--- src/rtl/vram_pkg.sv ---
// Shared constants and types for the video-memory time-slot scheduler.
package vram_pkg;

    localparam int ADDR_WIDTH_DEF = 15;
    localparam int DATA_WIDTH_DEF = 16;

    localparam logic [1:0] PH_START = 2'd0;
    localparam logic [1:0] PH_CHAR  = 2'd1;
    localparam logic [1:0] PH_GLYPH = 2'd2;
    localparam logic [1:0] PH_CPU   = 2'd3;

    typedef enum logic {
        BLANK  = 1'b0,
        ACTIVE = 1'b1
    } slot_mode_e;

    localparam logic [14:0] GLYPH_BASE = 15'h2000;

endpackage

--- src/rtl/vram_cpu_port.sv ---
// CPU side of the VRAM scheduler: single-outstanding access with 1-cycle ack.
// Latency: grant to ack 1 cycle; read data comes straight from memory during ack.
// Backpressure: cpu_req is held until cpu_ack; no new grant while busy or acking.
module vram_cpu_port #(
    parameter int DATA_WIDTH = 16
) (
    input  logic                  clk,
    input  logic                  rst,
    input  logic                  eligible,
    input  logic                  cpu_req,
    input  logic                  cpu_we,
    input  logic [DATA_WIDTH-1:0] mem_rdata,
    output logic                  grant,
    output logic                  cpu_ack,
    output logic [DATA_WIDTH-1:0] cpu_rdata
);

    logic                  busy;
    logic                  rd_pend;
    logic [DATA_WIDTH-1:0] rdata_q;

    // Reset suppresses both a new grant and the ack of an access in flight.
    assign grant     = eligible & cpu_req & ~busy & ~cpu_ack & ~rst;
    assign cpu_ack   = busy & ~rst;
    assign cpu_rdata = (cpu_ack && rd_pend) ? mem_rdata : rdata_q;

    always_ff @(posedge clk) begin
        if (rst) begin
            busy    <= 1'b0;
            rd_pend <= 1'b0;
            rdata_q <= '0;
        end else begin
            busy    <= grant;
            rd_pend <= grant & ~cpu_we;
            if (busy && rd_pend)
                rdata_q <= mem_rdata;
        end
    end

endmodule

--- src/rtl/vram_scheduler.sv ---
// Shares single-port VRAM between the 4-cycle glyph pipeline and the CPU port.
// Latency: pixel 4 cycles after sampling; CPU grant-to-ack 1 cycle.
// Backpressure: display never stalls; CPU waits for phase 3 (or BLANK phase 1 with VRAM_SCHED_BLANK_BOOST_EN).
module vram_scheduler
    import vram_pkg::*;
#(
    parameter int ADDR_WIDTH = ADDR_WIDTH_DEF,
    parameter int DATA_WIDTH = DATA_WIDTH_DEF
) (
    input  logic                  clk,
    input  logic                  rst,
    input  logic                  pix_active,
    input  logic [9:0]            pix_col,
    input  logic [8:0]            pix_row,
    output logic                  gg_req,
    output logic [9:0]            gg_col,
    output logic [8:0]            gg_row,
    input  logic [ADDR_WIDTH-1:0] gg_addr,
    input  logic [7:0]            gg_color,
    output logic [ADDR_WIDTH-1:0] mem_addr,
    output logic                  mem_we,
    output logic [DATA_WIDTH-1:0] mem_wdata,
    input  logic [DATA_WIDTH-1:0] mem_rdata,
    input  logic                  cpu_req,
    input  logic                  cpu_we,
    input  logic [ADDR_WIDTH-1:0] cpu_addr,
    input  logic [DATA_WIDTH-1:0] cpu_wdata,
    output logic                  cpu_ack,
    output logic [DATA_WIDTH-1:0] cpu_rdata,
    output logic [7:0]            pixel_color
);

    logic [1:0] phase;
    slot_mode_e mode;
    logic       boost_ok;
    logic       eligible;
    logic       grant;

`ifdef VRAM_SCHED_BLANK_BOOST_EN
    assign boost_ok = (phase == PH_CHAR) && (mode == BLANK);
`else
    assign boost_ok = 1'b0;
`endif

    assign eligible = (phase == PH_CPU) || boost_ok;

    assign gg_req = (phase == PH_START) && pix_active;
    assign gg_col = pix_col;
    assign gg_row = pix_row;

    // Mode of the finishing slot decides the captured colour before it is overwritten.
    always_ff @(posedge clk) begin
        if (rst) begin
            phase       <= PH_START;
            mode        <= BLANK;
            pixel_color <= 8'd0;
        end else begin
            phase <= phase + 2'd1;
            if (phase == PH_START) begin
                mode        <= pix_active ? ACTIVE : BLANK;
                pixel_color <= (mode == ACTIVE) ? gg_color : 8'd0;
            end
        end
    end

    always_comb begin
        mem_addr  = '0;
        mem_we    = 1'b0;
        mem_wdata = '0;
        if (grant) begin
            mem_addr  = cpu_addr;
            mem_we    = cpu_we;
            mem_wdata = cpu_wdata;
        end else if (mode == ACTIVE && (phase == PH_CHAR || phase == PH_GLYPH)) begin
            mem_addr = gg_addr;
        end
    end

    vram_cpu_port #(
        .DATA_WIDTH(DATA_WIDTH)
    ) u_cpu_port (
        .clk      (clk),
        .rst      (rst),
        .eligible (eligible),
        .cpu_req  (cpu_req),
        .cpu_we   (cpu_we),
        .mem_rdata(mem_rdata),
        .grant    (grant),
        .cpu_ack  (cpu_ack),
        .cpu_rdata(cpu_rdata)
    );

endmodule

--- config.mk ---
export PLATFORM = asap7
export DESIGN_NAME = vram_scheduler
export DESIGN_NICKNAME = d
export VERILOG_FILES = /design/src/rtl/vram_pkg.sv /design/src/rtl/vram_cpu_port.sv /design/src/rtl/vram_scheduler.sv
export SDC_FILE = /design/constraint.sdc
export NUM_CORES = 1
export LEC_CHECK = 0
export BUFFER_PORTS_ARGS = -buffer_cell BUFx4_ASAP7_75t_R
export CORE_MARGIN = 1
export CORE_UTILIZATION = 43
export CORNER = TC
export CTS_BUF_LIST = BUFx2_ASAP7_75t_R
export DETAILED_ROUTE_END_ITERATION = 8
export PLACE_DENSITY = 0.84
export SLEW_MARGIN = 10
export SYNTH_ARGS = -nofsm -noshare
export SYNTH_HDL_FRONTEND = slang
export SYNTH_HIERARCHICAL = 1
export SYNTH_MINIMUM_KEEP_SIZE = 0
export SYNTH_SLANG_ARGS = --single-unit
--- constraint.sdc ---
# times in ps, capacitances in fF
create_clock -name clk -period 365 [get_ports clk]
set_input_delay 54.75 -clock clk [delete_from_list [all_inputs] [get_ports clk]]
set_output_delay 54.75 -clock clk [all_outputs]
set_load 5 [all_outputs]
* Yosys cells after proc, flatten, opt, wreduce, memory -nomap -nowiden *
Cells that the tools add are included.

word-level totals
  bits in registers = 29
  input bits = 94
  logic and storage cells = 33

operators by class
  add/subtract/negate cells = 1
  equality and inequality tests = 3
  multiplexer cells = 7
  bitwise gates (word level) = 10
  reduce and logical (&&, ||, !) cells = 6

operators with widths
  kind                   count
  $mux W16               2
  $mux W15               2
  $mux W8                1
  $and A1 B1 Y1          6
  $eq A2 B2 Y1 const B   2
  $logic_and A1 B1 Y1    4
  $not A1 Y1             4
  $add A2 B1 Y2 const B  1
  $eq A2 B1 Y1 const B   1
  $logic_not A2 Y1       1
  $mux W1                2
  $logic_or A1 B1 Y1     1

* Depth between registers and ports, before layout *
Gate-level depths: netlist of the first run.

  word-level depth = 6
  depth in mapped cells = 7
  mapped depth without buffers = 4

* Modules after synthesis *
The synthesis of the first run kept the hierarchy.

modules (own cells, without submodules)
  module          instances  cells each  area an instance (um^2)
  vram_cpu_port   1          119         15.426
  vram_scheduler  1          121         12.874

* Least setup slack after synthesis of the first run *
Ideal clock, no wire load.

  path kind = register to output
  start point = register phase[0]
  end point = output mem_addr[4]
  data arrival time = 257.0 ps
  data required time = 310.2 ps
  slack = 53.3 ps
  stages on the path, launching flop included = 7
  path buffers = 2
  cell sequence = DFFHQNx1 -> BUFx2 -> NOR2x1 -> AND4x1 -> NOR2x2 -> BUFx6f -> AO32x1

on the way
  longest elaborated chain between the ends = 6
  elaborated cells on any way between the ends = 11

ends and longest elaborated chain
  item                         RTL line              RTL
  start: declaration           vram_scheduler.sv:33  logic [1:0] phase;
  start signal: assignment     vram_scheduler.sv:58  phase <= phase + 2'd1;
  $eq A2 B2 Y1                 vram_scheduler.sv:45  assign eligible = (phase == PH_CPU) || boost_ok;
  via eligible                 vram_scheduler.sv:36  logic eligible;
  $and A1 B1 Y1 (4 in series)  vram_cpu_port.sv:23   assign grant = eligible & cpu_req & ~busy & ~cpu_ack & ~rst;
  via grant                    vram_scheduler.sv:37  logic grant;
  $mux W15                     vram_scheduler.sv:70  if (grant) begin
  end: declaration             vram_scheduler.sv:20  output logic [ADDR_WIDTH-1:0] mem_addr,

The timed path passes the listed nets, and every way through them passes these cells.

* Worst setup path after layout of the first run *
  start point = register u_cpu_port.busy
  end point = output cpu_rdata[10]

on the way
  longest elaborated chain between the ends = 3

ends and longest elaborated chain
  item                      RTL line              RTL
  start: declaration        vram_cpu_port.sv:18   logic busy;
  start signal: assignment  vram_cpu_port.sv:33   busy <= grant;
  $and A1 B1 Y1             vram_cpu_port.sv:24   assign cpu_ack = busy & ~rst;
  $logic_and A1 B1 Y1       vram_cpu_port.sv:25   assign cpu_rdata = (cpu_ack && rd_pend) ? mem_rdata : rdata_q;
  $mux W16                  vram_cpu_port.sv:25
  end: declaration          vram_scheduler.sv:29  output logic [DATA_WIDTH-1:0] cpu_rdata,

No other way between the ends.

==> results of run 1 <==
[routing by layer]
| layer | track usage | wire length, um | up-vias |
|---|---|---|---|
| M5 | 0.05030 | 82 | 12 |
| M6 | 0.005181 | 2 | 0 |
| M3 | 0.1565 | 313 | 197 |
| M2 | 0.1642 | 239 | 1259 |
| M7 | 0 | 0 | - |
| M1 | - | - | 1027 |
| M4 | 0.06529 | 104 | 110 |
[worst paths after layout]
kind,end,cells after the start
max,cpu_rdata[10],5
min,u_cpu_port/busy,2
min reg2reg,pixel_color[5],2
max reg2reg,u_cpu_port/rdata_q[5],3
[report_power, final]
| group | switching [mW] | leakage, nW | total (mW) | internal [mW] |
|---|---|---|---|---|
| Sequential | 0.00231 | 6.38 | 0.0987 | 0.0964 |
| Combinational | 0.0278 | 41.1 | 0.0612 | 0.0334 |
| Clock | 0.0302 | 0.460 | 0.0475 | 0.0173 |
| Total | 0.0603 | 48.0 | 0.208 | 0.147 |
[worst max-delay path: stages, from the launching register on]
cell and delay (ps):
DFFHQNx1 58, BUFx4 59, NOR3x2 32, BUFx6f 30
OA21x2 26, BUFx4 30
[logic make-up after synthesis]
group,Yosys count,share of synthesized area
AO/OA/AOI/OAI,80,0.3179
buffers and inverters,76,0.1880
AND/OR/NAND/NOR,54,0.1896
flip-flops,29,0.2988
XOR/XNOR,1,0.005667
[synth_stat cells, drive strengths merged]
library cell  instances  area, um2
AO21                  8     0.6998
AND2                 19      1.662
DFFHQN               29      8.456
OA21                 16      1.633
NOR2                  3     0.3208
BUF                  41      3.747
XOR2                  1     0.1604
AOI21                 8     0.9331
OAI21                16      1.866
OR4                  16      1.633
AND4                  2     0.2041
OR3                   8     0.6998
NOR3                  1     0.2916
NAND2                 2     0.1750
AND5                  1     0.1166
AO32                 15      1.881
OR2                   1     0.1750
OA211                17      1.983
INV                  35      1.575
AND3                  1    0.08748
[final cells by class]
cell class                 instances  area share
sequential                        29      0.2068
clock buffer                       6     0.01070
clock inverter                     1    0.001426
timing repair buffer             139      0.3462
tap                               58     0.04135
inverter                          35     0.03850
multi-input combinational        135      0.3551
[cells in the final DEF, fill, tap and decap left out, types with 2 or more instances in the layout]
cell type and n:
DFFHQNx1 29, BUFx3 5, AO32x1 6, NAND2x1 2, BUFx4 133, OA211x2 17
OA21x2 16, INVx1 34, BUFx2 6, AO32x2 9, OR4x1 16, AND4x1 2
OAI21x1 16, AND2x2 19, OR3x1 8, NOR2x1 2, AOI21x1 8, AO21x1 8
[state kept, by name (all words and copies together) (netlist names)]
register            flops
u_cpu_port/rd_pend      1
pixel_color             8
u_cpu_port/busy         1
phase                   2
u_cpu_port/rdata_q     16
mode                    1
[stage by stage]
| stage | area, um2 | power, mW | setup WS, ps | utilization | instances |
|---|---|---|---|---|---|
| 5_1_grt | 40.90 | 0.2134 | 7.683 | 0.6492 | 403 |
| 2_1_floorplan | 28.30 | 0.1446 | 53.27 | - | 240 |
| 3_3_place_gp | 40.24 | 0.1636 | 52.76 | 0.6387 | 395 |
| 3_5_place_dp | 40.24 | 0.1639 | 51.02 | 0.6387 | 395 |
| 4_1_cts | 40.74 | 0.2081 | 4.004 | 0.6466 | 402 |
| 6_report | 40.90 | 0.2075 | 21.57 | 0.6492 | 403 |
[repair_timing]
action                                 in CTS  in global routing
setup buffers                               0                  1
endpoints found under the hold margin       0                  0
hold buffers                                0                  0
setup endpoints to repair                   0                 16
gates resized for setup                     0                  1
==> results.json, run 1 <==
{
  "outcome": "finished clean",
  "synth_nets": 334,
  "multiInputGateArea_um2": 14.52,
  "r2r_slack_ps": 153,
  "clk_pin_slew_ps": 25,
  "synth_cells": 240,
  "leakage_nw": 47.97,
  "grt_use_total": 0.08844,
  "fmax_ghz": 2.912,
  "timing.final.crit_share": 0.9409,
  "hpwl_um": 577.1,
  "io_pins": 171,
  "syn_area_um2": 28.30,
  "hold_path_class": "in -> reg",
  "vdd_drop_max_uv": 1547,
  "synth_seq_cells": 29,
  "start_util": 0.4492,
  "yosys_warnings": 33,
  "clock_latency_ps": 48,
  "crit_type": "reg -> out",
  "via_per_inst": 6.464,
  "cp_max_fo": 37,
  "gp_congestion": 0.5720,
  "grt_pass1_vias": 2662,
  "startpoint_type": "flop",
  "tightest_slew_ps": 120.8,
  "dieWidth_um": 10.11,
  "max_slew_margin": 0.6224,
  "portBuffers": 132,
  "firstDrtPassIters": 2,
  "drtIter0Drc": 90,
  "die-area_um2": 102.3,
  "num_rows": 29,
  "syn_area_per_cell_um2": 0.1179,
  "rsz0062_at_grt": "false",
  "holdCritStartpoint": "cpu_req",
  "yosysUniqueCellTypes": 26,
  "end_kind": "output pin",
  "drive_above_1_share": 0.6145,
  "die_h_um": 10.11,
  "fin_tns_setup_ps": 0,
  "clockRootBuffer": "BUFx2",
  "ant_nets": 0,
  "drc_errors": 0,
  "ctsLongestPathBuffers": 2,
  "routed_wirelength_um": 742,
  "r2r_start": "u_cpu_port/busy",
  "crit_arrival_ps": 289,
  "critPathRequiredTime_ps": 310,
  "htreeDepth": 2,
  "cp-startpoint": "u_cpu_port/busy",
  "yosysSeqAreaShare": 0.2988,
  "drv_slew": 0,
  "post_drt_wl_per_cell_um": 1.841,
  "cts_tree": "done",
  "setup_viol": 0,
  "grt_pass1_wl_mm": 1.173,
  "grt_overflow": 0,
  "fillCellCount": 373,
  "hold_ws_ps": 31.18,
  "layout.nets": 439,
  "drv_cap": 0,
  "fin_skew_ps": 3.285,
  "grt_max_degree": 38,
  "fin_crit_ps": 343.4,
  "area.sequential_um2": 8.456,
  "area_growth_pct": 44.51,
  "core_area_um2": 63.00,
  "num_antenna_cells": 0,
  "numClockSinks": 29,
  "power.density_mw_per_mm2": 5074,
  "numCtsBuffers": 5,
  "num_vias": 2605,
  "hold_viol_final": 0
}
No activity file was read; power rests on OpenSTA's default activity.
==> inputs of run 2 (changes only) <==
- RECOVER_POWER: default -> 50
==> run 2 against run 1 <==
Flip-flop and latch count unchanged. Final cell count unchanged. Non-clock buffer count unchanged. Combinational power about the same. Die area unchanged. Routed wire length down 0.40%. Sequential share of layout area up 0.059 points. Critical path type unchanged. Largest power group unchanged. Highest routed layer unchanged.
==> results.json, run 2 (same netlist as run 1, synthesis figures left out) <==
{
  "outcome": "finished clean",
  "max_slew_margin": 0.5900,
  "final_common_cell": "BUFx4",
  "layout_common_cells": "133 x BUFx4, 34 x INVx1, 29 x DFFHQNx1",
  "grt_pass1_wl_mm": 1.173,
  "clk_pin_slew_ps": 25,
  "grt_use_total": 0.08844,
  "cp_slowest_cell": "BUFx4",
  "portBuffers": 132,
  "hold_path_class": "in -> reg",
  "vdd_drop_max_uv": 1549,
  "crit_type": "reg -> out",
  "top_register": "u_cpu_port/rdata_q",
  "numClockSinks": 29,
  "core_area_um2": 63.00,
  "crit_arrival_ps": 289,
  "start_util": 0.4492,
  "largest_reg_flops": 16,
  "fin_tns_setup_ps": 0,
  "die_h_um": 10.11,
  "fin_crit_ps": 343.9,
  "tightest_slew_ps": 131.2,
  "drv_slew": 0,
  "num_rows": 29,
  "clock_latency_ps": 48,
  "clockRootBuffer": "BUFx2",
  "power.density_mw_per_mm2": 5081,
  "cp_max_fo": 37,
  "gp_congestion": 0.5720,
  "critPathRequiredTime_ps": 310,
  "htreeDepth": 2,
  "worst_slack_ps": 21.14,
  "worst-path-buf-inv": 3,
  "drtIter0Drc": 86,
  "r2r_start": "u_cpu_port/rd_pend",
  "fmax_ghz": 2.908,
  "dieWidth_um": 10.11,
  "die-area_um2": 102.3,
  "timing.final.crit_share": 0.9421,
  "leakage_nw": 47.67,
  "ctsLongestPathBuffers": 2,
  "cts_hold_buffers": 0,
  "cp_common_cell": "BUFx4",
  "grt_pass1_vias": 2662,
  "cts_tree": "done",
  "num_antenna_cells": 0,
  "drive_above_1_share": 0.6145,
  "numCtsBuffers": 5,
  "fin_skew_ps": 3.191,
  "end_kind": "output pin",
  "area_growth_pct": 44.10,
  "holdCritStartpoint": "cpu_req",
  "ant_nets": 0,
  "cp_top_family": "buffers and inverters",
  "drv_cap": 0,
  "grt_max_degree": 38,
  "num_vias": 2592,
  "grt_overflow": 0,
  "hold_viol_final": 0,
  "layout.nets": 439,
  "pre_cts_ws_ps": 51.02,
  "via_per_inst": 6.432,
  "rsz0062_at_grt": "false",
  "post_drt_wl_per_cell_um": 1.834,
  "hpwl_um": 577.1,
  "io_pins": 171,
  "cp-startpoint": "u_cpu_port/busy",
  "firstDrtPassIters": 4,
  "top_regs": "u_cpu_port/rdata_q: 16 flops, pixel_color: 8 flops, phase: 2 flops",
  "drc_errors": 0,
  "routed_wirelength_um": 739,
  "crit_chain": "BUFx4 -> NOR3x2 -> BUFx6f -> OA21x2 -> BUFx4",
  "startpoint_type": "flop",
  "setup_viol": 0,
  "slowest_delay_ps": 58
}
run 2: changes by cell type in the layout (fill, tap and decap cells not counted):
cell / previous run / this run
OR2x2: 0 / 1
BUFx2: 6 / 8
OR2x6: 1 / 0
BUFx3: 5 / 3
run 2: layer usage:
layer / up-vias / wire length [um] / GRT usage / part of all wire
M7: - / 0 / 0 / 0
M5: 12 / 85 / 0.05030 / 0.12
M6: 0 / 2 / 0.005181 / 0.0027
M2: 1241 / 231 / 0.1642 / 0.31
M1: 1027 / - / - / -
M4: 110 / 106 / 0.06529 / 0.14
M3: 202 / 313 / 0.1565 / 0.42
run 2: cell type report:
type | instances | area [um2]
Clock inverter | 1 | 0.05832
Fill cell | 375 | 22.22
Sequential cell | 29 | 8.456
Tap cell | 58 | 1.691
Clock buffer | 6 | 0.4374
Timing Repair Buffer | 139 | 14.13
Inverter | 35 | 1.575
Multi-Input combinational cell | 135 | 14.43
run 2: path summary, 6_finish.rpt:
check,endpoint,slack (ps),cells after the start
setup / recovery,cpu_rdata[10],21,5
hold / removal,u_cpu_port/busy,31,2
setup reg to reg,u_cpu_port/rdata_q[5],137,3
hold reg to reg,pixel_color[5],67,2
run 2: where the power goes:
part / internal, mW / switching, mW / total [mW] / leakage (nW)
Combinational: 0.0333 / 0.0277 / 0.0611 / 40.8
Sequential: 0.0964 / 0.00228 / 0.0987 / 6.38
Clock: 0.0173 / 0.0301 / 0.0474 / 0.460
run 2: stage by stage:
stage,instance area [um2],hold slack (ps),power (mW),std cells,util
global route,40.78,27.39,0.2132,403,0.6473
detailed placement,40.24,66.99,0.1639,395,0.6387
CTS,40.74,30.11,0.2081,402,0.6466
finish,40.78,31.14,0.2072,403,0.6473
global placement,40.24,66.08,0.1636,395,0.6387
floorplan,28.30,58.83,0.1446,240,-
run 2: timing repair:
item,CTS,global route
endpoints found under the setup margin,0,16
setup buffers,0,1
resized for setup,0,1
run 2: worst register-to-register path, stage by stage, from the launching register on:
cell,delay (ps)
DFFHQNx1,53
BUFx3,61
OR2x2,65
OA211x2,38
==> inputs of run 3 (changes only) <==
- CELL_PAD_IN_SITES_DETAIL_PLACEMENT: default -> 1
- CELL_PAD_IN_SITES_GLOBAL_PLACEMENT: default -> 1
- CORE_UTILIZATION: 43 -> 30
- PLACE_DENSITY: 0.84 -> default
- PLACE_DENSITY_LB_ADDON: default -> 0.1
==> run 3 against run 2 <==
Clock skew shrank 0.15 ps. Via count increased by 1.6%. Combinational power up 1%. Die area is 34% higher. Global-route usage decreased by 1.5 points. Sequential power increased by 0.4%. Critical path type unchanged.
==> results.json, run 3 (same netlist as run 1, synthesis figures left out) <==
{
  "crit_chain": "NOR2x1 -> AND4x2 -> NOR2x2 -> AO32x2 -> BUFx4",
  "post_drt_wl_per_cell_um": 1.995,
  "num_antenna_cells": 0,
  "clk_pin_slew_ps": 27,
  "dieWidth_um": 11.71,
  "leakage_nw": 48.18,
  "p_sw_mw": 0.06344,
  "worst_slack_ps": 10.83,
  "fin_crit_ps": 354.2,
  "whs_path_depth": 2,
  "die-area_um2": 137.2,
  "worst-path-buf-inv": 1,
  "critPathRequiredTime_ps": 310,
  "final_common_cell": "BUFx4",
  "fmax_ghz": 2.823,
  "seq_power_share": 0.468,
  "numCtsBuffers": 5,
  "layout_common_cells": "132 x BUFx4, 34 x INVx1, 28 x DFFHQNx1",
  "top_regs": "u_cpu_port/rdata_q: 16 flops, pixel_color: 8 flops, phase: 2 flops",
  "largest_reg_flops": 16,
  "firstDrtPassIters": 2,
  "r2r_end": "u_cpu_port/rdata_q[11]",
  "via_per_inst": 6.329,
  "layout.nets": 439,
  "r2r_cells": 3,
  "core_area_um2": 91.34,
  "r2r_slack_ps": 141,
  "slowest_delay_ps": 62,
  "routed_wirelength_um": 830,
  "drtIter0Drc": 104,
  "fin_skew_ps": 3.039,
  "hold_path_class": "in -> reg",
  "io_pins": 171,
  "die_h_um": 11.71,
  "final_core_util": 0.4533,
  "hpwl_um": 637.3,
  "power_mw": 0.2116,
  "power.density_mw_per_mm2": 5109,
  "drv_slew": 0,
  "sw_frac_of_total": 0.2999,
  "cp_top_family": "simple AND/OR/NAND/NOR gates",
  "tightest_slew_ps": 131.4,
  "multiInputGateArea_um2": 14.59,
  "cp_max_fo": 13,
  "comb_power_share": 0.292,
  "rsz0062_at_grt": "true",
  "end_kind": "output pin",
  "clock_latency_ps": 49,
  "grt_pass1_wl_mm": 1.285,
  "area_growth_pct": 46.32,
  "drv_cap": 0,
  "min_to": "u_cpu_port/busy",
  "outcome": "finished clean",
  "portBuffers": 132,
  "grt_max_degree": 38,
  "top_register": "u_cpu_port/rdata_q",
  "area.sequential_um2": 8.471,
  "fillCellCount": 635,
  "numClockSinks": 29,
  "grt_overflow": 0,
  "holdCritStartpoint": "cpu_req",
  "num_vias": 2633,
  "setup_viol": 0,
  "pre_cts_ws_ps": 18.59,
  "ctsLongestPathBuffers": 2,
  "htreeDepth": 2,
  "clkPwrFrac": 0.240,
  "hold_viol_final": 0,
  "r2r_start": "u_cpu_port/rd_pend",
  "crit_type": "reg -> out",
  "max_slew_margin": 0.5893,
  "clockRootBuffer": "BUFx2",
  "timing.final.crit_share": 0.9703,
  "crit_arrival_ps": 299,
  "drive_above_1_share": 0.6214,
  "cp_slowest_cell": "AND4x2",
  "drc_errors": 0,
  "ant_nets": 0,
  "vdd_drop_max_uv": 1537,
  "grt_pass1_vias": 2701,
  "fin_tns_setup_ps": 0,
  "grt_use_total": 0.07301,
  "postCtsSetupRepairBufs": 0,
  "start_util": 0.3098,
  "startpoint_type": "flop",
  "p_int_mw": 0.1481,
  "cts_tree": "done",
  "num_rows": 35,
  "gp_congestion": 0.5109
}
## run 3: cell types whose count changed in the layout (fill, tap and decap cells not counted), sizes merged
cell,before,now
BUF,145,144
INV,36,37
NOR2,3,4
## run 3: cell type report
type                    count  area share
clock buffers               6     0.01056
well taps                  70     0.04930
clock inverters             2    0.002817
flip-flops and latches     29      0.2046
inverters                  35     0.03803
multi-input cells         136      0.3525
repair buffers            138      0.3423
## run 3: how the worst max path moves through the flow
stage / from / end / slack, ps / cells past startpoint
finish: phase[0] / mem_addr[8] / 11 / 5
global route: phase[0] / mem_addr[5] / -2 / 5
CTS: phase[0] / mem_addr[8] / 5 / 5
detailed placement: rst / mem_addr[8] / 19 / 6
global placement: rst / mem_addr[7] / 22 / 6
floorplan: phase[0] / mem_addr[4] / 53 / 6
## run 3: stage by stage
step	std cells	instance area (um2)	hold slack, ps
after floorplan	240	28.30	58.83
after global placement	407	40.77	66.39
after detailed placement	407	40.77	66.61
after CTS	415	41.33	26.59
after global routing	416	41.41	24.39
final	416	41.41	29.21
## run 3: power groups by stage
stage	clock, mW	combinational (mW)	sequential, mW
floorplan	0	0.0428	0.102
global placement	0	0.0617	0.103
detailed placement	0	0.0618	0.103
CTS	0.0521	0.0619	0.0988
global route	0.0550	0.0645	0.0993
finish	0.0507	0.0618	0.0991
## run 3: repair_timing
action | CTS | global route
gates resized for setup | 1 | 3
cloned | 0 | 1
pin swaps | 0 | 2
hold buffers | 0 | 0
setup endpoints to repair | 15 | 29
## run 3: layer usage
| metal | track usage | wire length (um) |
|---|---|---|
| M6 | 0.001394 | 0 |
| M7 | 0 | 0 |
| M4 | 0.03557 | 73 |
| M2 | 0.1389 | 276 |
| M3 | 0.1303 | 350 |
| M5 | 0.05782 | 127 |
## run 3: worst register-to-register path: cells and delay by family (launching register included)
family                 cells  stage delay (ps)
flip-flops                 1               82
AND/OR/NAND/NOR            1               51
buffers and inverters      1               45
AO/OA/AOI/OAI              1               43
